This design was run with a modified .lib file in place of the original IHP SG13G2 PDK's. Gate delays, capacitances and power were changed (see the excerpt below), so these are not the results of the original IHP SG13G2. The PDK's .lef, .gds and wire RC files are unchanged.

--- src/rtl/mul_pkg.sv ---
// Shared types and constants for the sequential shift-and-add multiplier.
package mul_pkg;

  typedef enum logic [1:0] {
    IDLE = 2'd0,
    BUSY = 2'd1,
    DONE = 2'd2
  } state_t;

  localparam int MUL_STEPS = 32;
  localparam int CNT_W     = 5;

endpackage

--- src/rtl/fulladder32.sv ---
// 32-bit ripple (daisy-chain) adder built from one full-adder cell per bit.
module fulladder32 (
  input  logic [31:0] a_i,
  input  logic [31:0] b_i,
  input  logic        carry_i,
  output logic [31:0] sum_o,
  output logic        carry_o
);

  logic [32:0] c;

  assign c[0] = carry_i;

  for (genvar i = 0; i < 32; i++) begin : g_bit
    assign sum_o[i] = a_i[i] ^ b_i[i] ^ c[i];
    assign c[i+1]   = (a_i[i] & b_i[i]) | (c[i] & (a_i[i] ^ b_i[i]));
  end

  assign carry_o = c[32];

endmodule

--- src/rtl/shift_add_mul32.sv ---
// Sequential 32x32 unsigned multiplier: one shift-and-add step per cycle through
// fulladder32, 32 busy cycles per product, valid/ready on both sides.
module shift_add_mul32
  import mul_pkg::*;
#(
  parameter int WIDTH = 32
) (
  input  logic                 clk_i,
  input  logic                 rst_ni,
  input  logic                 valid_i,
  output logic                 ready_o,
  input  logic [WIDTH-1:0]     a_i,
  input  logic [WIDTH-1:0]     b_i,
  output logic                 valid_o,
  input  logic                 ready_i,
  output logic [2*WIDTH-1:0]   product_o,
  output logic [1:0]           state_o
);

  // Handshake: a transfer happens on a rising edge where valid and ready are
  // both high; valid must not depend on ready, and a_i/b_i are sampled only
  // on the accepting edge.

  if (WIDTH != 32) begin : g_width_check
    $error("shift_add_mul32: WIDTH must be 32 to match fulladder32");
  end

  localparam logic [CNT_W-1:0] LAST_STEP = CNT_W'(MUL_STEPS - 1);

  state_t             state;
  logic [CNT_W-1:0]   cnt;
  logic [WIDTH-1:0]   mcand;
  logic [WIDTH-1:0]   hi;
  logic [WIDTH-1:0]   lo;
  logic [WIDTH-1:0]   add_b;
  logic [WIDTH-1:0]   add_s;
  logic               add_c;

  assign add_b = lo[0] ? mcand : '0;

  fulladder32 u_adder (
    .a_i     (hi),
    .b_i     (add_b),
    .carry_i (1'b0),
    .sum_o   (add_s),
    .carry_o (add_c)
  );

  always_ff @(posedge clk_i or negedge rst_ni) begin
    if (!rst_ni) begin
      state <= IDLE;
      cnt   <= '0;
      mcand <= '0;
      hi    <= '0;
      lo    <= '0;
    end else begin
      case (state)
        IDLE: begin
          if (valid_i) begin
            mcand <= a_i;
            hi    <= '0;
            lo    <= b_i;
            cnt   <= '0;
            state <= BUSY;
          end
        end
        BUSY: begin
          // Carry lands in hi[31] via the 65-bit right shift, so nothing is lost.
          {hi, lo} <= {add_c, add_s, lo[WIDTH-1:1]};
          cnt      <= cnt + CNT_W'(1);
          if (cnt == LAST_STEP) state <= DONE;
        end
        DONE: begin
          if (ready_i) state <= IDLE;
        end
        default: state <= IDLE;
      endcase
    end
  end

  assign ready_o   = (state == IDLE);
  assign valid_o   = (state == DONE);
  assign product_o = {hi, lo};
  assign state_o   = state;

endmodule
--- config.mk ---
export PLATFORM = ihp-sg13g2
export DESIGN_NAME = shift_add_mul32
export DESIGN_NICKNAME = d
export VERILOG_FILES = /design/src/rtl/mul_pkg.sv /design/src/rtl/fulladder32.sv /design/src/rtl/shift_add_mul32.sv
export SDC_FILE = /design/constraint.sdc
export NUM_CORES = 1
export LEC_CHECK = 0
export BUFFER_PORTS_ARGS = -buffer_cell sg13g2_buf_4
export CORE_UTILIZATION = 51
export CTS_CLUSTER_DIAMETER = 40
export CTS_CLUSTER_SIZE = 6
export DETAILED_ROUTE_END_ITERATION = 8
export LIB_FILES = /design/modified/sg13g2_stdcell_typ_1p20V_25C.lib
export PLACE_DENSITY = 0.84
export SYNTH_ARGS = -nofsm -noshare
export SYNTH_HDL_FRONTEND = slang
export SYNTH_SLANG_ARGS = --single-unit
--- constraint.sdc ---
create_clock -name clk_i -period 2.1 [get_ports clk_i]
set_input_delay 0.105 -clock clk_i [delete_from_list [all_inputs] [get_ports clk_i]]
set_output_delay 0.105 -clock clk_i [all_outputs]
set_load 0.005 [all_outputs]
--- ihp-sg13g2_excerpts/config.mk ---
# From ihp-sg13g2/config.mk (excerpt)
# The design's config.mk overrides what is set with ?=.
export DONT_USE_CELLS += \
sg13g2_lgcp_1 \
sg13g2_sighold \
sg13g2_slgcp_1 \
sg13g2_dfrbp_2
export IO_PLACER_V ?= Metal2
export IO_PLACER_H ?= Metal3
export CORE_MARGIN ?= 17.5
export PLACE_DENSITY ?= 0.65
export MIN_ROUTING_LAYER    ?= Metal2
export MAX_ROUTING_LAYER    ?= Metal5
--- ihp-sg13g2_excerpts/tech.lef ---
# From ihp-sg13g2/lef/sg13g2_tech.lef (excerpt)
LAYER Metal1
  TYPE ROUTING ;
  DIRECTION HORIZONTAL ;
  PITCH 0.42 ;
  WIDTH 0.16 ;
END Metal1
LAYER Metal2
  TYPE ROUTING ;
  DIRECTION VERTICAL ;
  PITCH 0.48 ;
  WIDTH 0.20 ;
END Metal2
LAYER Metal3
  TYPE ROUTING ;
  DIRECTION HORIZONTAL ;
  PITCH 0.42 ;
  WIDTH 0.20 ;
END Metal3
LAYER Metal4
  TYPE ROUTING ;
  DIRECTION VERTICAL ;
  PITCH 0.48 ;
  WIDTH 0.20 ;
END Metal4
LAYER Metal5
  TYPE ROUTING ;
  DIRECTION HORIZONTAL ;
  PITCH 0.42 ;
  WIDTH 0.20 ;
END Metal5
# From ihp-sg13g2/lef/sg13g2_stdcell.lef (excerpt)
SITE CoreSite
  CLASS CORE ;
  SIZE 0.48 BY 3.78 ;
END CoreSite
--- ihp-sg13g2_excerpts/setRC.tcl ---
# From ihp-sg13g2/setRC.tcl (excerpt)
# Resistance in kohm and capacitance in pF, per um of wire. Final timing uses extracted values instead.
set_layer_rc -layer Metal2 -resistance 2.53519E-03 -capacitance 1.69121E-04
set_layer_rc -layer Metal3 -resistance 1.54329E-03 -capacitance 1.82832E-04
set_layer_rc -layer Metal4 -resistance 6.31424E-04 -capacitance 1.66454E-04
set_layer_rc -layer Metal5 -resistance 6.84051E-04 -capacitance 8.57431E-05
set_wire_rc -signal -resistance 2.07259E-03 -capacitance 1.73072E-04
set_wire_rc -clock -resistance 2.48603E-03 -capacitance 1.44812E-04
--- ihp-sg13g2_excerpts/modified/cells.lib ---
/* modified .lib (not the original values) */
/* Excerpt of the modified library that the flow read. It holds, for a selection of cell families,
   the type with the most instances after synthesis of run 1. It also covers part of the worst setup
   path after synthesis of run 1. Delay tables are given for some arcs of that path, cut to the rows
   and columns near its slews and loads. Of an arc's conditions, only those that set its delay on
   the path are kept. The other tables are samples, cut to their first index points. Other cells,
   attributes and tables are omitted. */
/* /design/modified/sg13g2_stdcell_typ_1p20V_25C.lib (modified) */
library (sg13g2_stdcell_typ_1p20V_25C) {
  delay_model : table_lookup;
  capacitive_load_unit (1,pf);
  leakage_power_unit : "1pW";
  time_unit : "1ns";
  voltage_unit : "1V";
  input_threshold_pct_fall : 50;
  input_threshold_pct_rise : 50;
  nom_voltage : 1.2;
  output_threshold_pct_fall : 50;
  output_threshold_pct_rise : 50;
  slew_lower_threshold_pct_fall : 20;
  slew_lower_threshold_pct_rise : 20;
  slew_upper_threshold_pct_fall : 80;
  slew_upper_threshold_pct_rise : 80;
  power_lut_template (POWER_7x7ds1) {
    variable_1 : input_transition_time;
    variable_2 : total_output_net_capacitance;
  }
  lu_table_template (TIMING_DELAY_7x7ds1) {
    variable_1 : input_net_transition;
    variable_2 : total_output_net_capacitance;
  }
  power_lut_template (passive_POWER_7x1ds1) {
    variable_1 : input_transition_time;
  }
  cell (sg13g2_a21oi_1) {
    area : 9.072;
    cell_leakage_power : 188.887;
    pin (Y) {
      direction : "output";
      function : "!((A1*A2)+B1)";
    }
    pin (A1) {
      direction : "input";
      capacitance : 0.00325503;
      rise_capacitance : 0.00322479;
      fall_capacitance : 0.00328527;
    }
    pin (A2) {
      direction : "input";
      capacitance : 0.00329345;
      rise_capacitance : 0.00334349;
      fall_capacitance : 0.00324341;
    }
    pin (B1) {
      direction : "input";
      capacitance : 0.00310855;
      rise_capacitance : 0.0031847;
      fall_capacitance : 0.00303241;
    }
  }
  cell (sg13g2_a22oi_1) {
    area : 10.8486;
    pin (Y) {
      direction : "output";
      function : "!((A1*A2)+(B1*B2))";
      timing () {
        related_pin : "A2";
        timing_sense : negative_unate;
        timing_type : combinational;
        when : "(A1 * B1)";
        cell_fall (TIMING_DELAY_7x7ds1) {
          index_1 ("0.0186, 0.0966, 0.174");
          index_2 ("0.001, 0.0234, 0.039");
          values ( \
            "0.0532205, 0.157687, 0.228312", \
            "0.0864282, 0.198752, 0.269819", \
            "0.10902, 0.234678, 0.308344" \
          );
        }
      }
    }
    pin (A1) {
      direction : "input";
      capacitance : 0.0033519;
      rise_capacitance : 0.00332702;
      fall_capacitance : 0.00337678;
    }
    pin (A2) {
      direction : "input";
      capacitance : 0.00334335;
      rise_capacitance : 0.00339882;
      fall_capacitance : 0.00328788;
    }
    pin (B1) {
      direction : "input";
      capacitance : 0.0032809;
      rise_capacitance : 0.00342905;
      fall_capacitance : 0.00313276;
    }
    pin (B2) {
      direction : "input";
      capacitance : 0.00325662;
      rise_capacitance : 0.00332509;
      fall_capacitance : 0.00318816;
    }
  }
  cell (sg13g2_and2_1) {
    area : 9.072;
    cell_leakage_power : 239.441;
    pin (X) {
      direction : "output";
      function : "(A*B)";
    }
    pin (A) {
      direction : "input";
      capacitance : 0.00287309;
      rise_capacitance : 0.00287514;
      fall_capacitance : 0.00287104;
    }
    pin (B) {
      direction : "input";
      capacitance : 0.00286582;
      rise_capacitance : 0.00292613;
      fall_capacitance : 0.0028055;
    }
  }
  cell (sg13g2_and4_1) {
    area : 14.5152;
    pin (X) {
      direction : "output";
      function : "(A*B*C*D)";
      timing () {
        related_pin : "D";
        timing_sense : positive_unate;
        timing_type : combinational;
        cell_rise (TIMING_DELAY_7x7ds1) {
          index_1 ("0.0966, 0.174");
          index_2 ("0.001, 0.0234");
          values ( \
            "0.214552, 0.321085", \
            "0.240828, 0.3487" \
          );
        }
      }
    }
    pin (A) {
      direction : "input";
      capacitance : 0.00267784;
      rise_capacitance : 0.00266273;
      fall_capacitance : 0.00269295;
    }
    pin (B) {
      direction : "input";
      capacitance : 0.00282024;
      rise_capacitance : 0.00285919;
      fall_capacitance : 0.00278128;
    }
    pin (C) {
      direction : "input";
      capacitance : 0.00281504;
      rise_capacitance : 0.00286452;
      fall_capacitance : 0.00276557;
    }
    pin (D) {
      direction : "input";
      capacitance : 0.00282404;
      rise_capacitance : 0.00288418;
      fall_capacitance : 0.00276389;
    }
  }
  cell (sg13g2_buf_1) {
    area : 7.2576;
    cell_leakage_power : 146.722;
    pin (X) {
      direction : "output";
      function : "A";
    }
    pin (A) {
      direction : "input";
      capacitance : 0.00271607;
      rise_capacitance : 0.00275128;
      fall_capacitance : 0.00268086;
    }
  }
  cell (sg13g2_buf_2) {
    area : 9.072;
    pin (X) {
      direction : "output";
      function : "A";
      timing () {
        related_pin : "A";
        timing_sense : positive_unate;
        timing_type : combinational;
        cell_rise (TIMING_DELAY_7x7ds1) {
          index_1 ("0.0186, 0.0966, 0.174, 0.3294");
          index_2 ("0.001, 0.0468");
          values ( \
            "0.0622358, 0.140084", \
            "0.103794, 0.182843", \
            "0.130684, 0.211376", \
            "0.169599, 0.254986" \
          );
        }
      }
    }
    pin (A) {
      direction : "input";
      capacitance : 0.00314311;
      rise_capacitance : 0.0031956;
      fall_capacitance : 0.00309062;
    }
  }
  cell (sg13g2_dfrbpq_1) {
    area : 48.9888;
    cell_leakage_power : 454.359;
    pin (Q) {
      direction : "output";
      function : "IQ";
      timing () {
        related_pin : "CLK";
        timing_sense : non_unate;
        timing_type : rising_edge;
        cell_rise (TIMING_DELAY_7x7ds1) {
          index_1 ("0.0186, 0.0966");
          index_2 ("0.001, 0.0234");
          values ( \
            "0.175069, 0.248143", \
            "0.217149, 0.290866" \
          );
        }
      }
    }
    pin (CLK) {
      direction : "input";
      capacitance : 0.00288047;
      rise_capacitance : 0.00308812;
      fall_capacitance : 0.0026382;
      internal_power () {
        rise_power (passive_POWER_7x1ds1) {
          index_1 ("0.0186, 0.0966, 0.174");
          values ( \
            "0.0130352, 0.0125794, 0.0126105" \
          );
        }
      }
    }
    pin (D) {
      direction : "input";
      capacitance : 0.0014764;
      rise_capacitance : 0.00146591;
      fall_capacitance : 0.00148691;
    }
    pin (RESET_B) {
      direction : "input";
      capacitance : 0.00529013;
      rise_capacitance : 0.00530045;
      fall_capacitance : 0.00528152;
    }
    ff (IQ,IQN) {
      clear : "RESET_B'";
      clocked_on : "CLK";
      next_state : "D";
    }
  }
  cell (sg13g2_inv_1) {
    area : 5.4432;
    cell_leakage_power : 90.7246;
    pin (Y) {
      direction : "output";
      function : "!(A)";
      timing () {
        related_pin : "A";
        timing_sense : negative_unate;
        timing_type : combinational;
        cell_rise (TIMING_DELAY_7x7ds1) {
          index_1 ("0.0186, 0.0966, 0.174");
          index_2 ("0.001, 0.0234");
          values ( \
            "0.0164518, 0.0679175", \
            "0.0318667, 0.101903", \
            "0.0395674, 0.128824" \
          );
        }
      }
    }
    pin (A) {
      direction : "input";
      capacitance : 0.0028101;
      rise_capacitance : 0.00286082;
      fall_capacitance : 0.0027594;
    }
  }
  cell (sg13g2_mux2_1) {
    area : 18.144;
    cell_leakage_power : 302.997;
    pin (X) {
      direction : "output";
      function : "(!S*A0)+(S*A1)";
      timing () {
        related_pin : "A0";
        timing_sense : positive_unate;
        timing_type : combinational;
        cell_rise (TIMING_DELAY_7x7ds1) {
          index_1 ("0.0186, 0.0966, 0.174");
          index_2 ("0.001, 0.0234, 0.039");
          values ( \
            "0.055989, 0.106037, 0.137495", \
            "0.081157, 0.13144, 0.162967", \
            "0.0982836, 0.1492, 0.180828" \
          );
        }
      }
    }
    pin (A0) {
      direction : "input";
      capacitance : 0.0030308;
      rise_capacitance : 0.00307708;
      fall_capacitance : 0.00298451;
    }
    pin (A1) {
      direction : "input";
      capacitance : 0.00314422;
      rise_capacitance : 0.00319032;
      fall_capacitance : 0.00309813;
    }
    pin (S) {
      direction : "input";
      capacitance : 0.00550484;
      rise_capacitance : 0.00555528;
      fall_capacitance : 0.00545439;
    }
  }
  cell (sg13g2_nand2_1) {
    area : 7.2576;
    cell_leakage_power : 73.9335;
    pin (Y) {
      direction : "output";
      function : "!(A*B)";
      internal_power () {
        related_pin : "B";
        rise_power (POWER_7x7ds1) {
          index_1 ("0.0186, 0.0966, 0.174");
          index_2 ("0.001, 0.0234");
          values ( \
            "0.00203324, 0.00218702", \
            "0.00187423, 0.00204513", \
            "0.00199549, 0.00198085" \
          );
        }
      }
    }
    pin (A) {
      direction : "input";
      capacitance : 0.00308795;
      rise_capacitance : 0.00313257;
      fall_capacitance : 0.00304332;
    }
    pin (B) {
      direction : "input";
      capacitance : 0.00318659;
      rise_capacitance : 0.00331275;
      fall_capacitance : 0.00306041;
    }
  }
  cell (sg13g2_nand3_1) {
    area : 9.072;
    pin (Y) {
      direction : "output";
      function : "!(A*B*C)";
      timing () {
        related_pin : "C";
        timing_sense : negative_unate;
        timing_type : combinational;
        cell_rise (TIMING_DELAY_7x7ds1) {
          index_1 ("0.0186, 0.0966, 0.174, 0.3294");
          index_2 ("0.001, 0.0234");
          values ( \
            "0.0404887, 0.123703", \
            "0.0796621, 0.180074", \
            "0.102271, 0.226005", \
            "0.132426, 0.298758" \
          );
        }
      }
    }
    pin (A) {
      direction : "input";
      capacitance : 0.00308135;
      rise_capacitance : 0.00311984;
      fall_capacitance : 0.00304287;
    }
    pin (B) {
      direction : "input";
      capacitance : 0.00322015;
      rise_capacitance : 0.00333295;
      fall_capacitance : 0.00310735;
    }
    pin (C) {
      direction : "input";
      capacitance : 0.00318771;
      rise_capacitance : 0.00331727;
      fall_capacitance : 0.00305816;
    }
  }
  cell (sg13g2_nor2_1) {
    area : 7.2576;
    cell_leakage_power : 77.1189;
    pin (Y) {
      direction : "output";
      function : "!(A+B)";
    }
    pin (A) {
      direction : "input";
      capacitance : 0.00297987;
      rise_capacitance : 0.00295194;
      fall_capacitance : 0.0030078;
    }
    pin (B) {
      direction : "input";
      capacitance : 0.00286068;
      rise_capacitance : 0.00293291;
      fall_capacitance : 0.00278843;
    }
  }
  cell (sg13g2_nor3_2) {
    area : 16.3296;
    pin (Y) {
      direction : "output";
      function : "!(A+B+C)";
      timing () {
        related_pin : "A";
        timing_sense : negative_unate;
        timing_type : combinational;
        cell_fall (TIMING_DELAY_7x7ds1) {
          index_1 ("0.0186, 0.0966, 0.174");
          index_2 ("0.001, 0.0468");
          values ( \
            "0.0246962, 0.0762103", \
            "0.0532167, 0.120576", \
            "0.0698942, 0.155024" \
          );
        }
      }
    }
    pin (A) {
      direction : "input";
      capacitance : 0.0056445;
      rise_capacitance : 0.00558003;
      fall_capacitance : 0.00570896;
    }
    pin (B) {
      direction : "input";
      capacitance : 0.00563676;
      rise_capacitance : 0.00563515;
      fall_capacitance : 0.00563837;
    }
    pin (C) {
      direction : "input";
      capacitance : 0.00546041;
      rise_capacitance : 0.00562829;
      fall_capacitance : 0.00529253;
    }
  }
  cell (sg13g2_o21ai_1) {
    area : 9.072;
    cell_leakage_power : 226.686;
    pin (Y) {
      direction : "output";
      function : "!((A1+A2)*B1)";
      timing () {
        related_pin : "A1";
        timing_sense : negative_unate;
        timing_type : combinational;
        cell_rise (TIMING_DELAY_7x7ds1) {
          index_1 ("0.0186, 0.0966");
          index_2 ("0.001, 0.0234, 0.039");
          values ( \
            "0.0641678, 0.214682, 0.317745", \
            "0.0915344, 0.245791, 0.349125" \
          );
        }
      }
    }
    pin (A1) {
      direction : "input";
      capacitance : 0.00306811;
      rise_capacitance : 0.0031524;
      fall_capacitance : 0.00298382;
    }
    pin (A2) {
      direction : "input";
      capacitance : 0.00303995;
      rise_capacitance : 0.00321006;
      fall_capacitance : 0.00286983;
    }
    pin (B1) {
      direction : "input";
      capacitance : 0.00292076;
      rise_capacitance : 0.00300265;
      fall_capacitance : 0.00283887;
    }
  }
  cell (sg13g2_or2_1) {
    area : 9.072;
    cell_leakage_power : 114.895;
    pin (X) {
      direction : "output";
      function : "(A+B)";
      timing () {
        related_pin : "A";
        timing_sense : positive_unate;
        timing_type : combinational;
        cell_fall (TIMING_DELAY_7x7ds1) {
          index_1 ("0.0186, 0.0966, 0.174");
          index_2 ("0.001, 0.0234");
          values ( \
            "0.0843828, 0.143212", \
            "0.1111, 0.170678", \
            "0.129761, 0.190871" \
          );
        }
      }
    }
    pin (A) {
      direction : "input";
      capacitance : 0.00222187;
      rise_capacitance : 0.00221337;
      fall_capacitance : 0.00223037;
    }
    pin (B) {
      direction : "input";
      capacitance : 0.00206741;
      rise_capacitance : 0.00211406;
      fall_capacitance : 0.00202074;
    }
  }
  cell (sg13g2_xnor2_1) {
    area : 14.5152;
    cell_leakage_power : 216.191;
    pin (Y) {
      direction : "output";
      function : "!(A^B)";
      timing () {
        related_pin : "A";
        timing_sense : non_unate;
        timing_type : combinational;
        cell_rise (TIMING_DELAY_7x7ds1) {
          index_1 ("0.0186, 0.0966");
          index_2 ("0.001, 0.0234, 0.039");
          values ( \
            "0.0435169, 0.149132, 0.221078", \
            "0.0655502, 0.174866, 0.247103" \
          );
        }
      }
      internal_power () {
        related_pin : "B";
        rise_power (POWER_7x7ds1) {
          index_1 ("0.0186, 0.0966");
          index_2 ("0.001, 0.0234, 0.039");
          values ( \
            "0.00731829, 0.00728787, 0.00712184", \
            "0.00700807, 0.00715311, 0.00711787" \
          );
        }
      }
    }
    pin (A) {
      direction : "input";
      capacitance : 0.00517205;
      rise_capacitance : 0.00520258;
      fall_capacitance : 0.00514151;
    }
    pin (B) {
      direction : "input";
      capacitance : 0.00468125;
      rise_capacitance : 0.00470084;
      fall_capacitance : 0.00466165;
    }
  }
}
The following results are with the modified .lib, not the original.
The excerpt's cells in the synthesized netlist of run 1
Instances and area: dfrbpq_1 (count 103, total area 5045.8 sq um); nand2_1 (count 101, total area 733.0 sq um); o21ai_1 (count 75, total area 680.4 sq um); a21oi_1 (count 55, total area 499.0 sq um); xnor2_1 (count 51, total area 740.3 sq um); and2_1 (count 50, total area 453.6 sq um); buf_1 (count 44, total area 319.3 sq um); inv_1 (count 44, total area 239.5 sq um); a22oi_1 (count 37, total area 401.4 sq um); mux2_1 (count 36, total area 653.2 sq um); nor2_1 (count 23, total area 166.9 sq um); nand3_1 (count 14, total area 127.0 sq um); or2_1 (count 12, total area 108.9 sq um); and4_1 (count 3, total area 43.5 sq um); buf_2 (count 2, total area 18.1 sq um); nor3_2 (count 1, total area 16.3 sq um); other types (15) (count 82, total area 994.3 sq um); all cells (count 733, total area 11240.6 sq um).

Slew, load and delay along the worst setup path after synthesis of run 1
No wires, ideal clock.

Kind: reg-to-reg. Clock arrival at the launching flip-flop: 0.0000 ns.

Arcs: dfrbpq_1 (pins CLK->Q, transitions rise->rise, slew at the input 0.0000 ns, output load 0.0154 pF, arc delay 0.2121 ns); buf_8 (pins A->X, transitions rise->rise, slew at the input 0.0813 ns, output load 0.0276 pF, arc delay 0.1075 ns); nand2_2 (pins B->Y, transitions rise->fall, slew at the input 0.0333 ns, output load 0.0032 pF, arc delay 0.0553 ns); a221oi_1 (pins A2->Y, transitions fall->rise, slew at the input 0.0562 ns, output load 0.0058 pF, arc delay 0.1938 ns); and4_1 (pins D->X, transitions rise->rise, slew at the input 0.1561 ns, output load 0.0034 pF, arc delay 0.2463 ns); a22oi_1 (pins A2->Y, transitions rise->fall, slew at the input 0.0548 ns, output load 0.0164 pF, arc delay 0.1430 ns); or2_1 (pins A->X, transitions fall->fall, slew at the input 0.1392 ns, output load 0.0060 pF, arc delay 0.1350 ns); a221oi_1 (pins B1->Y, transitions fall->rise, slew at the input 0.0350 ns, output load 0.0032 pF, arc delay 0.1329 ns); buf_2 (pins A->X, transitions rise->rise, slew at the input 0.1220 ns, output load 0.0205 pF, arc delay 0.1465 ns); a21oi_2 (pins A1->Y, transitions rise->fall, slew at the input 0.0623 ns, output load 0.0096 pF, arc delay 0.0785 ns); a22oi_1 (pins A2->Y, transitions fall->rise, slew at the input 0.0597 ns, output load 0.0085 pF, arc delay 0.1337 ns); nor3_2 (pins A->Y, transitions rise->fall, slew at the input 0.1220 ns, output load 0.0174 pF, arc delay 0.0849 ns); o21ai_1 (pins A1->Y, transitions fall->rise, slew at the input 0.0574 ns, output load 0.0098 pF, arc delay 0.1376 ns); or3_1 (pins C->X, transitions rise->rise, slew at the input 0.1314 ns, output load 0.0067 pF, arc delay 0.1093 ns); nand4_1 (pins C->Y, transitions rise->fall, slew at the input 0.0377 ns, output load 0.0031 pF, arc delay 0.1315 ns); nand3_1 (pins C->Y, transitions fall->rise, slew at the input 0.0970 ns, output load 0.0015 pF, arc delay 0.0819 ns).

Data arrival time: 2.1296 ns. Required time: 1.9580 ns. Slack: -0.1716 ns.

The following results are with the modified .lib, not the original.
==> results.yml, run 1 <==
status:
  status: "complete, but fails checks"
  failed_checks: "fanout limit, setup timing"
finish:
  fill_cells: 824
  stdcell_area_um2: 16300
  n_antenna_cell: 0
  drive_gt1_share_pct: 19.9
  nNetsFinal: 1156
  area_delta_synth_final_pct: 45.1
  final_common_cell: "buf_1"
  final_cells: 1101
  final_cell_mix: "buf_1, buf_4, nand2_1, dfrbpq_1, o21ai_1"
floorplanning:
  fp.dieArea_um2: 33700
  die_w_um: 183
  core_um2: 21200
  start_util_pct: 52.9
  tapCellCount: 0
  rows: 38
  pin_count: 136
  die_h_um: 183
synth:
  syn_inst: 733
  synthesis.nets: 801
  ys_warn_count: 1
  synth_top_area_share_pct: 44.9
  yosys_register_bits: 103
  ys_types: 31
  yosysSeqAreaShare_pct: 44.9
  synth_area_um2: 11200
  synth_area_per_cell_um2: 15.3
  synth_area_leaders: "dfrbpq_1, xnor2_1, nand2_1"
  synth_area_leader_cell: "dfrbpq_1"
timing:
  drv_fanout: 1
  slew_headroom_pct: 83.9
  max_freq_ghz: 0.409
  clock_skew_ns: 0.00563
  finalCriticalPeriod_ns: 2.44
  setup_viol: 11
  hold_violations: 0
  worst_hold_slack_ns: 0.0246
  period_share_pct: 116
  drv_slew: 0
  layout_setup_ws_ns: -0.343
  totalNegativeSetupSlack_ns: -2.63
  rsz0062_at_grt: "yes"
  tightest_slew_ns: 0.403
place:
  gp_congestion: 0.552
  dp_hpwl_mm: 19.6
  post_dp_cell_area_um2: 14100
  dp_cells: 990
  numPortBuffers: 135
worst_setup_path:
  cp.depth: 16
  crit_fanout: 4
  crit_start: "mcand[0]"
  max_stage_delay_ns: 0.26
  crit_buf_inv: 3
  crit_arrival_ns: 2.66
  cp-end-kind: "flip-flop"
  crit_family: "compound AO/OA/AOI/OAI gates"
  crit_end: "hi[17]"
  critPathMostFrequentCell: "o21ai_1"
  cp-start-kind: "flip-flop"
  rrSetupSlack_ns: -0.34
  critical-path-slowest-cell: "a221oi_1"
  cp_cell_sequence: "a21o_1 > a221oi_1 > o21ai_1 > a22oi_1 > buf_2 > o21ai_1 > buf_2 > buf_1 > o21ai_1 > o21ai_1 > a22oi_1 > a21o_1 > a21oi_1 > o21ai_1 > xnor2_1 > o21ai_1"
  critical_path.reg2reg.endpoint: "hi[17]"
  required_ns: 2.32
  crit_type: "flip-flop to flip-flop"
  reg2reg_depth: 16
  rr_startpoint: "mcand[0]"
detailed_routing:
  num_vias: 6620
  vias_per_cell: 6.01
  wl_metal4_mm: 1.61
  dr.pass1.iters: 5
  metal2Wirelength_mm: 14.8
  highest_layer: "Metal5"
  metal3_wirelength_mm: 11.9
  drt_iter0_markers: 560
  post_drt_wl_per_cell_um: 25.7
  drt.antenna.violating_nets: 0
  finalWirelength_mm: 28.3
  drcViolationCount: 0
clocking:
  cts_tree: "built"
  cts_max_path_buffers: 2
  clkLatencyLatePin_ns: 0.36
  cts_root_buffer: "buf_8"
  cts_buffers: 17
  h-tree-depth: 4
  path_clk_slew_ns: 0.04
  clock_sinks: 103
grt:
  grt_pass1_vias: 6554
  grt_max_degree: 17
  antenna_found_initial: 0
  grt_usage_pct: 11.1
  overflow: 0
  grt_pass1_wl_mm: 43.6
power_and_ir_drop:
  netSwitchingFraction_pct: 27.3
  power_mw: 13.8
  clkPwrFrac_pct: 18.3
  ir_worst_vdd_mv: 11.8
  p_leak_nw: 622
  switching_power_mw: 3.76
  p_int_mw: 10.0
  p_per_area_nw_per_um2: 844
  pwr-share-seq_pct: 39.7
  pwr-share-comb_pct: 42.0
flow_run:
  maxCapViolations: 0
min_path:
  hold_class: "input port to flip-flop"
## synthesized netlist by cell type
library cell / instances
or3_1: 4
nand2_2: 1
nor3_1: 14
buf_4: 1
a221oi_1: 9
xnor2_1: 51
nor3_2: 1
nand3b_1: 1
buf_8: 2
a21oi_2: 1
and3_1: 8
buf_1: 44
mux2_1: 36
nor2_1: 23
or2_1: 12
nor4_1: 3
nand3_1: 14
and2_1: 50
a21oi_1: 55
nand2b_1: 2
nand2_1: 101
xor2_1: 7
nor2b_1: 6
o21ai_1: 75
buf_2: 2
and4_1: 3
nand4_1: 8
a21o_1: 15
a22oi_1: 37
dfrbpq_1: 103
inv_1: 44
## tightest hold or removal path, cell delays in order
cell and delay (ns):
buf_4 0.06, mux2_1 0.08, nor2_1 0.06, a21oi_1 0.05
## state kept, by name (all words and copies together), names as in the netlist
register,cells
state_o,2
cnt,5
lo,32
hi,32
mcand,32
## cell type report
| class | count | area [µm²] | share of cell area, % |
|---|---|---|---|
| flip-flops and latches | 103 | 5060 | 31.0 |
| clock buffers | 32 | 875 | 5.36 |
| inverters | 44 | 240 | 1.47 |
| repair buffers | 385 | 4480 | 27.4 |
| multi-input cells | 537 | 5660 | 34.7 |
## power by group through the flow
stage               clock [mW]  combinational (mW)  sequential [mW]
global route              2.63                6.26             5.56
detailed placement           0                5.30             5.44
floorplan                    0                3.06             5.30
finish                    2.52                5.78             5.46
global placement             0                5.14             5.42
CTS                       2.55                5.55             5.44
## timing repair
| item | in CTS | in global routing |
|---|---|---|
| setup buffers | 10 | 8 |
| resized for setup | 12 | 18 |
| endpoints found under the setup margin | 12 | 16 |
| endpoints found under the hold margin | 65 | 0 |
| pin swaps | 21 | 28 |
| hold buffers | 65 | 0 |
## per-stage QoR
stage,setup slack (ns),util [%]
2_1_floorplan,-0.0955,-
3_3_place_gp,-0.201,66.6
3_5_place_dp,-0.318,66.6
4_1_cts,-0.268,76.3
5_1_grt,-0.553,76.8
6_report,-0.343,76.8
## worst min-delay path by stage
stage	depth (start not counted)	to	slack (ns)	startpoint
4_1_cts	4	lo[0]	0.01	b_i[0]
6_report	4	lo[0]	0.02	b_i[0]
2_1_floorplan	0	cnt[0]	0.21	rst_ni
5_1_grt	4	lo[0]	0.02	b_i[0]
3_3_place_gp	2	mcand[9]	0.28	a_i[9]
3_5_place_dp	2	mcand[16]	0.28	a_i[16]
## layer usage
| metal | vias up | track usage (%) |
|---|---|---|
| Metal5 | - | 0 |
| Metal4 | 2 | 0.333 |
| Metal3 | 286 | 16.6 |
| Metal2 | 3020 | 28.9 |
| Metal1 | 3312 | - |
## cell families after synthesis
logic type | count (synthesis) | synth area share, %
buffers and inverters | 93 | 5.68
XOR/XNOR | 58 | 7.49
flip-flops | 103 | 44.9
AO/OA/AOI/OAI | 192 | 17.0
AND/OR/NAND/NOR | 251 | 19.1
multiplexers | 36 | 5.81
(Power assumes the default switching activity.)
==> run 2: changes to the inputs <==
- BUFFER_PORTS_ARGS: -buffer_cell sg13g2_buf_4 -> default
- CORE_UTILIZATION: 51 -> 57
- DONT_BUFFER_PORTS: default -> 1
- PLACE_DENSITY: 0.84 -> 0.83
The following results are with the modified .lib, not the original.
==> results.yml, run 2 (same netlist as run 1, synthesis figures left out) <==
worst_setup_path:
  reg2reg_depth: 16
  rr_startpoint: "lo[0]"
  critical-path-slowest-cell: "dfrbpq_2"
  cp-start-kind: "flip-flop"
  cp_cell_sequence: "buf_8 > buf_2 > nand4_1 > o21ai_1 > a22oi_1 > or2_1 > a221oi_1 > buf_2 > a21oi_2 > a22oi_1 > nor3_2 > buf_1 > a21oi_2 > mux2_1 > nand4_1 > nand3_1"
  rrSetupSlack_ns: -0.39
  crit_arrival_ns: 2.71
  crit_type: "flip-flop to flip-flop"
  max_stage_delay_ns: 0.23
  crit_fanout: 6
  critical_path.reg2reg.endpoint: "hi[27]"
  required_ns: 2.32
  cp-end-kind: "flip-flop"
finish:
  fill_cells: 740
  utilization_pct: 74.5
  n_antenna_cell: 0
  reg_top3: "hi (32), lo (32), mcand (32)"
  final_cell_mix: "buf_1, dfrbpq_1, nand2_1, o21ai_1, dlygate4sd3_1"
  final_common_cell: "buf_1"
  nNetsFinal: 1000
  area_delta_synth_final_pct: 26.4
  final_cells: 939
  drive_gt1_share_pct: 7.77
  stdcell_area_um2: 14200
power_and_ir_drop:
  power_mw: 12.8
  ir_worst_vdd_mv: 21.9
  p_per_area_nw_per_um2: 898
  p_leak_nw: 579
timing:
  slew_headroom_pct: 85.0
  max_freq_ghz: 0.401
  tightest_slew_ns: 0.376
  period_share_pct: 119
  drv_fanout: 3
  finalCriticalPeriod_ns: 2.49
  drv_slew: 0
  layout_setup_ws_ns: -0.392
  hold_violations: 0
  rsz0062_at_grt: "yes"
  setup_viol: 11
  clock_skew_ns: 0.00538
detailed_routing:
  drt.antenna.violating_nets: 0
  wl_metal4_mm: 2.57
  finalWirelength_mm: 27.9
  num_vias: 6428
  vias_per_cell: 6.85
  post_drt_wl_per_cell_um: 29.7
  metal3_wirelength_mm: 11.3
  drt_iter0_markers: 579
  dr.pass1.iters: 5
  metal2Wirelength_mm: 14.0
  drcViolationCount: 0
grt:
  antenna_found_initial: 0
  overflow: 0
  grt_pass1_wl_mm: 42.3
  grt_usage_pct: 11.9
  grt_pass1_vias: 5904
  grt_max_degree: 104
clocking:
  cts_root_buffer: "buf_8"
  cts_tree: "built"
  cts_buffers: 17
  clkLatencyLatePin_ns: 0.36
  h-tree-depth: 4
  path_clk_slew_ns: 0.04
  clock_sinks: 103
  cts_max_path_buffers: 2
floorplanning:
  die_w_um: 175
  rows: 36
  tapCellCount: 0
  fp.dieArea_um2: 30800
  pin_count: 136
  core_um2: 19100
  start_util_pct: 58.9
  die_h_um: 175
status:
  status: "complete, but fails checks"
  failed_checks: "fanout limit, setup timing"
place:
  gp_congestion: 0.600
  dp_hpwl_mm: 18.1
  dp_cells: 827
  post_dp_cell_area_um2: 11900
  numPortBuffers: 0
flow_run:
  maxCapViolations: 0
min_path:
  hold_class: "input port to async pin"
-- run 2: cell count changes in the layout (fill, tap and decap cells not counted), sizes merged --
cell and delta:
buf -162
-- run 2: how the worst max path moves through the flow --
| stage | slack (ns) | cells after the start | from | end |
|---|---|---|---|---|
| 2_1_floorplan | -0.1 | 15 | hi[4] | hi[27] |
| 3_3_place_gp | -0.22 | 15 | lo[0] | hi[31] |
| 3_5_place_dp | -0.37 | 15 | lo[0] | hi[31] |
| 4_1_cts | -0.30 | 15 | lo[0] | hi[31] |
| 5_1_grt | -0.62 | 15 | lo[0] | hi[31] |
| 6_report | -0.39 | 16 | lo[0] | hi[27] |
-- run 2: area by class of cell --
class / instances / area [µm²] / share of cell area [%]
sequential: 103 / 5060 / 35.6
clock buffer: 26 / 831 / 5.85
inverter: 44 / 245 / 1.72
multi-input combinational: 537 / 5680 / 40.0
timing repair buffer: 229 / 2400 / 16.9
-- run 2: worst max-delay path: cells and delay by family (launching register included) --
kind	cells	cell delay, ns
mux	1	0.11
flops	1	0.23
buf+inv	4	0.49
simple gates	5	0.69
compound gates	6	0.83
-- run 2: layer usage --
layer,vias to the layer above,GRT usage (%),part of all wire [%]
Metal4,4,0.762,9.2
Metal3,431,16.2,41
Metal1,2998,-,-
Metal5,-,0,0.086
Metal2,2995,32.7,50
-- run 2: per-stage QoR --
stage,hold WS [ns],TNS (ns),worst slack (ns)
after floorplan,0.213,-0.282,-0.0955
after global placement,0.214,-1.15,-0.224
after detailed placement,0.214,-2.21,-0.366
after CTS,-0.128,-2.15,-0.295
after global routing,0.00421,-5.25,-0.617
final,0.0397,-2.97,-0.392
-- run 2: timing repair --
item / CTS / global route
hold buffers: 65 / 2
setup endpoints to repair: 12 / 16
cloned: 0 / 0
endpoints found under the hold margin: 152 / 43
pin swaps: 23 / 19
resized for setup: 23 / 13
setup buffers: 19 / 10
-- run 2: where the power goes --
part	total [mW]	internal [mW]	switching (mW)
Combinational	4.81	2.52	2.30
Clock	2.47	1.83	0.644
Sequential	5.47	4.77	0.703
==> run 3: changes to the inputs <==
- REMOVE_ABC_BUFFERS: default -> 1
The following results are with the modified .lib, not the original.
==> results.yml, run 3 (same netlist as run 1, synthesis figures left out) <==
power_and_ir_drop:
  p_per_area_nw_per_um2: 892
  p_leak_nw: 576
  pwr-share-seq_pct: 43.1
  p_int_mw: 9.12
  ir_worst_vdd_mv: 15.2
  netSwitchingFraction_pct: 28.3
  clkPwrFrac_pct: 19.4
  switching_power_mw: 3.60
  pwr-share-comb_pct: 37.6
floorplanning:
  rows: 36
  start_util_pct: 58.9
  core_um2: 19100
  fp.dieArea_um2: 30800
  tapCellCount: 0
  die_w_um: 175
  die_h_um: 175
  pin_count: 136
detailed_routing:
  drcViolationCount: 0
  dr.pass1.iters: 4
  drt_iter0_markers: 461
  num_vias: 6272
  vias_per_cell: 6.65
  finalWirelength_mm: 27.2
  post_drt_wl_per_cell_um: 28.8
  drt.antenna.violating_nets: 0
timing:
  drv_fanout: 3
  hold_violations: 0
  period_share_pct: 118
  rsz0062_at_grt: "yes"
  drv_slew: 0
  layout_setup_ws_ns: -0.377
  clock_skew_ns: 0.00579
  max_freq_ghz: 0.404
  slew_headroom_pct: 85.8
  tightest_slew_ns: 0.355
  finalCriticalPeriod_ns: 2.48
  setup_viol: 11
worst_setup_path:
  crit_type: "flip-flop to flip-flop"
  cp-start-kind: "flip-flop"
  crit_fanout: 5
  crit_arrival_ns: 2.70
  required_ns: 2.32
  cp-end-kind: "flip-flop"
finish:
  drive_gt1_share_pct: 7.64
  final_cell_mix: "buf_1, dfrbpq_1, nand2_1, o21ai_1, dlygate4sd3_1"
  reg_top3: "hi (32), lo (32), mcand (32)"
  final_cells: 943
  n_antenna_cell: 0
  nNetsFinal: 1004
  utilization_pct: 74.8
  area_delta_synth_final_pct: 26.8
  stdcell_area_um2: 14300
  final_common_cell: "buf_1"
clocking:
  cts_root_buffer: "buf_8"
  cts_max_path_buffers: 2
  path_clk_slew_ns: 0.04
  cts_tree: "built"
  clkLatencyLatePin_ns: 0.36
  clock_sinks: 103
  cts_buffers: 17
  h-tree-depth: 4
status:
  failed_checks: "fanout limit, setup timing"
  status: "complete, but fails checks"
place:
  gp_congestion: 0.580
  numPortBuffers: 0
  post_dp_cell_area_um2: 11900
  dp_hpwl_mm: 18.3
  dp_cells: 829
grt:
  antenna_found_initial: 0
  grt_max_degree: 104
  grt_usage_pct: 11.6
  grt_pass1_vias: 5978
  grt_pass1_wl_mm: 41.5
  overflow: 0
min_path:
  hold_class: "input port to flip-flop"
flow_run:
  maxCapViolations: 0
## run 3: critical path: stages, from the launching register on
cell and delay (ns):
dfrbpq_2 0.23, buf_8 0.11, inv_8 0.02, a221oi_1 0.21
and4_1 0.26, a22oi_1 0.13, or2_1 0.14, a221oi_1 0.15
buf_2 0.14, o21ai_1 0.09, a22oi_1 0.15, nor3_2 0.10
o21ai_1 0.20, or3_1 0.14, nand4_1 0.17, nand3_1 0.09
## run 3: routing by layer
| metal | track usage (%) | vias to the layer above | routed length, µm |
|---|---|---|---|
| Metal1 | - | 3006 | - |
| Metal2 | 30.5 | 2928 | 13600 |
| Metal3 | 17.4 | 336 | 11700 |
| Metal4 | 0.191 | 2 | 1880 |
| Metal5 | 0 | - | 28 |
## run 3: path summary, 6_finish.rpt
kind / startpoint / endpoint / slack, ns / cells past startpoint
max: lo[0] / hi[31] / -0.38 / 15
min: valid_i / cnt[0] / 0.17 / 4
max reg2reg: lo[0] / hi[31] / -0.38 / 15
min reg2reg: mcand[25] / mcand[25] / 0.33 / 1
max in group asynchronous: rst_ni / lo[31] / 1.33 / 3
min in group asynchronous: rst_ni / mcand[22] / 0.54 / 2
## run 3: through the flow
stage | setup WS (ns) | TNS, ns | hold slack, ns | total power [mW]
after global routing | -0.532 | -4.42 | 0.173 | 13.4
after CTS | -0.281 | -1.65 | -0.118 | 12.4
after floorplan | -1.31 | -72.94 | 0.213 | 8.25
final | -0.377 | -2.50 | 0.166 | 12.7
after global placement | -0.241 | -1.21 | 0.214 | 9.41
after detailed placement | -0.424 | -2.75 | 0.215 | 9.66
## run 3: cell type report
type | count | area (µm²)
repair buffers | 233 | 2470
clock buffers | 26 | 831
multi-input cells | 537 | 5650
fillers | 725 | 4820
inverters | 44 | 252
flip-flops and latches | 103 | 5050
## run 3: repair_timing
item	4_1_cts	5_1_grt
setup buffers	10	10
setup endpoints to repair	12	16
gates resized for setup	13	22
hold buffers	66	3
pin swaps	19	37
endpoints found under the hold margin	169	57
## run 3: power by group through the flow
stage,clock [mW],sequential [mW],combinational [mW]
after detailed placement,0,5.46,4.20
after global routing,2.56,5.58,5.21
after floorplan,0,5.42,2.83
after CTS,2.48,5.45,4.43
final,2.46,5.48,4.78
after global placement,0,5.43,3.98
